`config.mk`:
```
export PLATFORM = ihp-sg13g2
export DESIGN_NAME = coeff_load_sequencer_flat
export DESIGN_NICKNAME = d
export VERILOG_FILES = /design/src/rtl/eq_coeff_pkg.sv /design/src/rtl/coeff_load_sequencer_if.sv /design/src/rtl/coeff_load_sequencer_tap_counter.sv /design/src/rtl/coeff_load_sequencer.sv /design/src/flat_wrapper.sv
export SDC_FILE = /design/constraint.sdc
export NUM_CORES = 1
export LEC_CHECK = 0
export ABC_AREA = 1
export BUFFER_PORTS_ARGS = -buffer_cell sg13g2_buf_2
export CAP_MARGIN = 15
export CORE_MARGIN = 20
export CORE_UTILIZATION = 35
export DETAILED_ROUTE_END_ITERATION = 10
export GPL_ROUTABILITY_DRIVEN = 0
export HOLD_SLACK_MARGIN = 0.06
export PLACE_DENSITY = 0.58
export SETUP_SLACK_MARGIN = 0.4
export SLEW_MARGIN = 20
export SYNTH_ARGS = -nofsm -noshare
export SYNTH_HDL_FRONTEND = slang
export SYNTH_SLANG_ARGS = --single-unit
export TNS_END_PERCENT = 1
```
`constraint.sdc`:
```
create_clock -name clk -period 1.5 [get_ports clk]
set_clock_uncertainty 0.05 [all_clocks]
set_input_delay 0.225 -clock clk [delete_from_list [all_inputs] [get_ports clk]]
set_output_delay 0.225 -clock clk [all_outputs]
set_load 0.02 [all_outputs]
```
`src/rtl/eq_coeff_pkg.sv`:
```
// Shared constants, state encoding and address helper for the equalizer
// coefficient-load path.
package eq_coeff_pkg;

  localparam int NUM_TAPS   = 64;
  localparam int ADDR_W     = 6;
  localparam int BAND_W     = 3;
  localparam int COEFF_W    = 16;
  localparam int ROM_ADDR_W = BAND_W + ADDR_W;

  typedef enum logic [1:0] {
    IDLE   = 2'd0,
    PRIME  = 2'd1,
    STREAM = 2'd2,
    DONE   = 2'd3
  } load_state_t;

  // Tap index the ROM must be fetching while tap n is being written:
  // two ahead, pinned at the last tap so the address never leaves the band.
  function automatic logic [ADDR_W-1:0] rom_lookahead(input logic [ADDR_W-1:0] n);
    logic [ADDR_W:0] sum;
    sum = {1'b0, n} + (ADDR_W+1)'(2);
    if (sum > (ADDR_W+1)'(NUM_TAPS - 1)) begin
      return ADDR_W'(NUM_TAPS - 1);
    end else begin
      return sum[ADDR_W-1:0];
    end
  endfunction

endpackage

```
`src/rtl/coeff_load_sequencer_if.sv`:
```
// Request, ROM and filter coefficient-write signals of the load sequencer.
// The master side is the sequencer itself; the slave side is its environment.
interface coeff_load_sequencer_if;
  import eq_coeff_pkg::*;

  logic                         i_load_req;
  logic [BAND_W-1:0]            i_load_band;
  logic                         o_load_busy;
  logic                         o_load_done;
  logic [ROM_ADDR_W-1:0]        o_rom_addr;
  logic signed [COEFF_W-1:0]    i_rom_data;
  logic                         o_write_enable;
  logic [ADDR_W-1:0]            o_write_address;
  logic signed [COEFF_W-1:0]    o_coeffs_in;
  logic                         o_write_done;

  modport master (
    input  i_load_req, i_load_band, i_rom_data,
    output o_load_busy, o_load_done, o_rom_addr,
           o_write_enable, o_write_address, o_coeffs_in, o_write_done
  );

  modport slave (
    output i_load_req, i_load_band, i_rom_data,
    input  o_load_busy, o_load_done, o_rom_addr,
           o_write_enable, o_write_address, o_coeffs_in, o_write_done
  );

endinterface

```
`src/rtl/coeff_load_sequencer_tap_counter.sv`:
```
// Tap index counter: synchronous clear (priority), count enable and a
// terminal flag at the last tap of a band.
module tap_counter
  import eq_coeff_pkg::*;
(
  input  logic              clk,
  input  logic              rst,
  input  logic              clear,
  input  logic              enable,
  output logic [ADDR_W-1:0] count,
  output logic              terminal
);

  // Count taps; clear wins over enable.
  always_ff @(posedge clk or posedge rst) begin
    if (rst) begin
      count <= '0;
    end else if (clear) begin
      count <= '0;
    end else if (enable) begin
      count <= count + ADDR_W'(1);
    end else begin
      count <= count;
    end
  end

  assign terminal = (count == ADDR_W'(NUM_TAPS - 1));

endmodule

```
`src/rtl/coeff_load_sequencer.sv`:
```
// Coefficient load sequencer: on request, reads the 64 taps of one band from
// a synchronous ROM (one enabled cycle latency) and streams them to the
// filter's coefficient-write port, followed by a single write-done strobe.
module coeff_load_sequencer
  import eq_coeff_pkg::*;
(
  input  logic                   clk,
  input  logic                   rst,
  input  logic                   clk_enable,
  coeff_load_sequencer_if.master bus
);

  load_state_t               state;
  logic [BAND_W-1:0]         band;
  logic                      load_busy;
  logic                      load_done;
  logic [ROM_ADDR_W-1:0]     rom_addr;
  logic                      write_enable;
  logic [ADDR_W-1:0]         write_address;
  logic signed [COEFF_W-1:0] coeffs_in;
  logic                      write_done;

  logic [ADDR_W-1:0]         tap_count;
  logic                      tap_last;
  logic                      tap_clear;
  logic                      tap_advance;

  // The write index only moves while streaming and restarts at 0 otherwise.
  assign tap_advance = clk_enable && (state == STREAM);
  assign tap_clear   = clk_enable && (state != STREAM);

  tap_counter u_tap_counter (
    .clk      (clk),
    .rst      (rst),
    .clear    (tap_clear),
    .enable   (tap_advance),
    .count    (tap_count),
    .terminal (tap_last)
  );

  // Load sequencing FSM with all outputs registered; nothing moves while
  // clk_enable is low so stalls never drop or repeat a tap.
  always_ff @(posedge clk or posedge rst) begin
    if (rst) begin
      state         <= IDLE;
      band          <= '0;
      load_busy     <= 1'b0;
      load_done     <= 1'b0;
      rom_addr      <= '0;
      write_enable  <= 1'b0;
      write_address <= '0;
      coeffs_in     <= '0;
      write_done    <= 1'b0;
    end else if (clk_enable) begin
      case (state)
        IDLE: begin
          load_done     <= 1'b0;
          write_done    <= 1'b0;
          write_enable  <= 1'b0;
          write_address <= '0;
          coeffs_in     <= '0;
          if (bus.i_load_req) begin
            band      <= bus.i_load_band;
            rom_addr  <= {bus.i_load_band, ADDR_W'(0)};
            load_busy <= 1'b1;
            state     <= PRIME;
          end else begin
            rom_addr  <= '0;
            load_busy <= 1'b0;
            state     <= IDLE;
          end
        end
        PRIME: begin
          // Tap 0 is already in flight; fetch tap 1 behind it.
          rom_addr <= {band, ADDR_W'(1)};
          state    <= STREAM;
        end
        STREAM: begin
          write_enable  <= 1'b1;
          write_address <= tap_count;
          coeffs_in     <= bus.i_rom_data;
          rom_addr      <= {band, rom_lookahead(tap_count)};
          if (tap_last) begin
            state <= DONE;
          end else begin
            state <= STREAM;
          end
        end
        DONE: begin
          write_enable <= 1'b0;
          write_done   <= 1'b1;
          load_done    <= 1'b1;
          state        <= IDLE;
        end
        default: begin
          load_busy     <= 1'b0;
          load_done     <= 1'b0;
          rom_addr      <= '0;
          write_enable  <= 1'b0;
          write_address <= '0;
          coeffs_in     <= '0;
          write_done    <= 1'b0;
          state         <= IDLE;
        end
      endcase
    end
  end

  assign bus.o_load_busy     = load_busy;
  assign bus.o_load_done     = load_done;
  assign bus.o_rom_addr      = rom_addr;
  assign bus.o_write_enable  = write_enable;
  assign bus.o_write_address = write_address;
  assign bus.o_coeffs_in     = coeffs_in;
  assign bus.o_write_done    = write_done;

endmodule

```
`src/flat_wrapper.sv`:
```
// flat-port wrapper written by rule: the top's interface ports become plain ports
module coeff_load_sequencer_flat import eq_coeff_pkg::*;
  (clk, rst, clk_enable, bus_i_load_req, bus_i_load_band, bus_i_rom_data, bus_o_load_busy, bus_o_load_done, bus_o_rom_addr, bus_o_write_enable, bus_o_write_address, bus_o_coeffs_in, bus_o_write_done);
  coeff_load_sequencer_if bus_i ();
  input  logic clk;
  input  logic rst;
  input  logic clk_enable;
  input wire logic [$bits(bus_i.i_load_req)-1:0] bus_i_load_req;
  input wire logic [$bits(bus_i.i_load_band)-1:0] bus_i_load_band;
  input wire logic [$bits(bus_i.i_rom_data)-1:0] bus_i_rom_data;
  output wire logic [$bits(bus_i.o_load_busy)-1:0] bus_o_load_busy;
  output wire logic [$bits(bus_i.o_load_done)-1:0] bus_o_load_done;
  output wire logic [$bits(bus_i.o_rom_addr)-1:0] bus_o_rom_addr;
  output wire logic [$bits(bus_i.o_write_enable)-1:0] bus_o_write_enable;
  output wire logic [$bits(bus_i.o_write_address)-1:0] bus_o_write_address;
  output wire logic [$bits(bus_i.o_coeffs_in)-1:0] bus_o_coeffs_in;
  output wire logic [$bits(bus_i.o_write_done)-1:0] bus_o_write_done;
  assign bus_i.i_load_req = bus_i_load_req;
  assign bus_i.i_load_band = bus_i_load_band;
  assign bus_i.i_rom_data = bus_i_rom_data;
  assign bus_o_load_busy = bus_i.o_load_busy;
  assign bus_o_load_done = bus_i.o_load_done;
  assign bus_o_rom_addr = bus_i.o_rom_addr;
  assign bus_o_write_enable = bus_i.o_write_enable;
  assign bus_o_write_address = bus_i.o_write_address;
  assign bus_o_coeffs_in = bus_i.o_coeffs_in;
  assign bus_o_write_done = bus_i.o_write_done;
  coeff_load_sequencer u_core (.clk(clk), .rst(rst), .clk_enable(clk_enable), .bus(bus_i));
endmodule
```
==> results by group <==
Run status
  • Status: complete, no violations

STA
  • Setup tns final: 0 ps
  • PnR worst setup slack: between 500 and 600 ps
  • Max Fclk: slightly above 1 GHz
  • Min Clock Period, post-route: 985.5 ps
  • Final setup vio count: 0
  • Hold_ws: 105.6 ps
  • Tightest Pin Transition: about 220 ps
  • Fin. max-slew vios: 0
  • Rel. slew slack: between 90% and 100%
  • Fin crit share: 65.70%
  • Pins over their fanout limit: 0
  • RSZ-0062 raised after global routing: no
  • Hold Violations, Final: 0

Critical path
  • Critical path class: flop to flop
  • RR Startpoint: u_core.state[0]
  • Startpoint Class: flop
  • Register-to-register setup slack: 510 ps
  • Worst r2r dst: u_core.bus.o_rom_addr[4]
  • Required time worst endpoint: 1560 ps
  • Worst-path fanout max: 8
  • Worst Path Arrival: roughly 1100 ps
  • Register-to-Register Path Depth: 8
  • Worst setup EP type: flop

Clock tree
  • H-Tree Depth: 3
  • Root Driver: buf_4
  • CTS max path bufs: 2
  • CTS Buf Count: 9
  • Clock sinks: 45
  • CTS tree: built
  • Hold_buf cts: 0
  • Worst skew pair latency: 230 ps
  • CTS clk-pin slew, worst paths: around 50 ps

Placement
  • I/O Buffers: 57
  • Post-DP HPWL: 5.532 mm
  • Post-Place Cells: about 290
  • DP Worst Slack: 302.7 ps

Power
  • Comb pwr share: around a quarter
  • Leakage: 0.3627 uW
  • Net Sw Power: 916.0 uW
  • Sequential share of power: a little over three fifths
  • P_int: between 2000 and 3000 uW
  • Pwr/cell area: 819.8 nW/um2
  • Maximum VDD drop: around 12 mV
  • Switch share: about a quarter
  • Clock share of power: 13.5%

Route
  • Drt drc: 0
  • Vias/cell: 5.266
  • WL Metal3: 3.274 mm
  • WL Metal4: 35 um
  • Initial drt markers: 103
  • Detailed Route WL: around 7.1 mm
  • Post-route antenna net violation count: 0
  • Metal2 WL: approximately 3.8 mm
  • DR WL/cell: roughly 23 um
  • First-pass DRT Iterations: 4
  • Via count: between 1500 and 2000

Hold path
  • Hold Crit Class: input pin to flop
  • Hold Path Origin: bus_i_rom_data[8]
  • Depth of the worst hold-timing path: 3
  • Hold path endpoint: u_core.bus.o_coeffs_in[8]

Synthesis
  • Seq/Total Area, Yosys: about 61%
  • Synth Instances: between 200 and 250
  • Simple-Gate Fraction of Synth Area: 18.64%
  • Post-synthesis mux area share: 0%
  • Mapped Area: 3622 um2
  • Synth cell types: 22
  • Seq cells post-synth: 45
  • Compound-Gate Fraction of Synth Area: 10.87%
  • Synth Area per Inst: 16.24 um2
  • Syn_nets: between 200 and 250
  • Largest family of logic cells by synthesized area: simple AND/OR/NAND/NOR gates
  • XOR/XNOR Fraction of Synth Area: 0.8016%
  • Ys Warns: 1

Cells and area
  • N_diodes: 0
  • Finished Layout Cells: 308
  • Layout net count: 330
  • Ratio of cells with drive above 1 in the final layout: between 20% and 30%
  • P&R area growth vs syn: 20.74%

Global routing
  • Largest net degree at the start of global routing: 9
  • GR Util All Layers: 4.956%
  • Total grt overflow: 0
  • First-pass GRT wire length: between 10 and 15 mm
  • Initial antenna violation count: 0
  • Vias in the first global route: 1716

Floorplanning
  • Die Span Y: ~140 um
  • Tap cells: 0
  • Full die area: about 20000 um2
  • Starting Density: between 30 and 40%
  • # rows: 26
  • Die X: 141.7 um
  • Core area: 9954 um2
  • Ports: between 50 and 60

Flow run
  • Max_cap viols: 0
-- worst max-delay path by stage --
stage                                from                   endpoint  slack, ps  cells after the start
after detailed placement       clk_enable  u_core.bus.o_coeffs_in[4]        300                      6
after global routing      u_core.state[0]   u_core.bus.o_rom_addr[4]        410                      8
final                     u_core.state[0]   u_core.bus.o_rom_addr[4]        510                      8
after CTS                 u_core.state[0]   u_core.bus.o_rom_addr[4]        420                      8
after global placement         clk_enable  u_core.bus.o_coeffs_in[1]        390                      6
after floorplan           u_core.state[0]   u_core.bus.o_rom_addr[1]        620                      6
-- placed cells by master, fill, tap and decap left out --
master    netlist  routed
buf_2           1      61
nand2_1        49      49
dfrbpq_1       45      43
inv_1          39      41
o21ai_1        34      34
nor2_1         18      18
buf_1           1      17
buf_4           1       9
nand3_1         8       8
a21oi_1         8       8
nand2_2         4       4
nor3_1          3       3
inv_4           2       2
inv_2           1       2
dfrbpq_2        0       2
nor3_2          1       1
nand2b_1        1       1
xnor2_1         1       1
nor2_2          1       1
xor2_1          1       1
a21o_1          1       1
nor2b_1         1       1
-- state kept, by name, indices dropped and copies added, names as in the netlist --
| register | flops |
|---|---|
| u_core.bus.o_rom_addr | 9 |
| u_core.band | 3 |
| u_core.bus.o_coeffs_in | 16 |
| u_core.state | 2 |
| u_core.bus.o_load_done | 1 |
| u_core.bus.o_load_busy | 1 |
| u_core.bus.o_write_enable | 1 |
| u_core.u_tap_counter.count | 6 |
| u_core.bus.o_write_address | 6 |
-- synth_stat cells --
| library cell | instances | area [um2] |
|---|---|---|
| inv_1 | 39 | 212.3 |
| nor2b_1 | 1 | 9.072 |
| inv_2 | 1 | 7.258 |
| nand2_2 | 4 | 43.55 |
| buf_1 | 1 | 7.258 |
| o21ai_1 | 34 | 308.4 |
| xor2_1 | 1 | 14.52 |
| nor2_2 | 1 | 10.89 |
| nor3_1 | 3 | 27.22 |
| nor3_2 | 1 | 16.33 |
| nand2_1 | 49 | 355.6 |
| nand3_1 | 8 | 72.58 |
| dfrbpq_1 | 45 | 2204 |
| a21o_1 | 1 | 12.70 |
| buf_2 | 1 | 9.072 |
| inv_4 | 2 | 21.77 |
| nor2_1 | 18 | 130.6 |
| nand2b_1 | 1 | 9.072 |
| buf_8 | 2 | 47.17 |
| xnor2_1 | 1 | 14.52 |
| a21oi_1 | 8 | 72.58 |
| buf_4 | 1 | 14.52 |
-- metrics by stage --
stage | cell area [um2] | utilization, % | power, uW
global placement | 4160 | 41.80 | 3108
global route | 4373 | 43.93 | 3779
floorplan | 3623 | - | 2790
detailed placement | 4160 | 41.80 | 3117
finish | 4373 | 43.93 | 3585
CTS | 4326 | 43.46 | 3614
-- area by class of cell --
type | instances | area, um2
flip-flops and latches | 45 | 2208
clock buffers | 9 | 130.6
inverters | 42 | 243.1
repair buffers | 78 | 676.8
multi-input cells | 131 | 1098
fillers | 644 | 5581
clock inverters | 3 | 16.33
-- power by group through the flow --
stage	sequential (uW)	combinational, uW	clock, uW
after floorplan	2390	402	0
after global placement	2280	830	0
after detailed placement	2280	835	0
after global routing	2290	947	543
final	2260	839	485
after CTS	2260	851	502
-- worst max-delay path, cell delays in order, from the launching register on --
cell      delay [ps]
dfrbpq_2         220
inv_4             30
nand2_2          100
nor2_2           140
buf_2            120
inv_4             40
a21oi_1           70
nand2_1           60
nand2_1           40
-- per-layer routing --
layer	track usage, %	share of wire, %
Metal2	12.37	53
Metal4	0	0.49
Metal3	7.984	46
Metal5	0	0
-- timing repair --
item	in CTS	in global routing
setup buffers	2	6
pin swaps	1	1
resized for setup	1	2
setup endpoints to repair	9	6
-- cell families after synthesis --
kind of cell | Yosys count
AND/OR/NAND/NOR | 86
AO/OA/AOI/OAI | 43
XOR/XNOR | 2
flip-flops | 45
buffers and inverters | 47
Note: power is estimated with default switching activity, not from simulation.
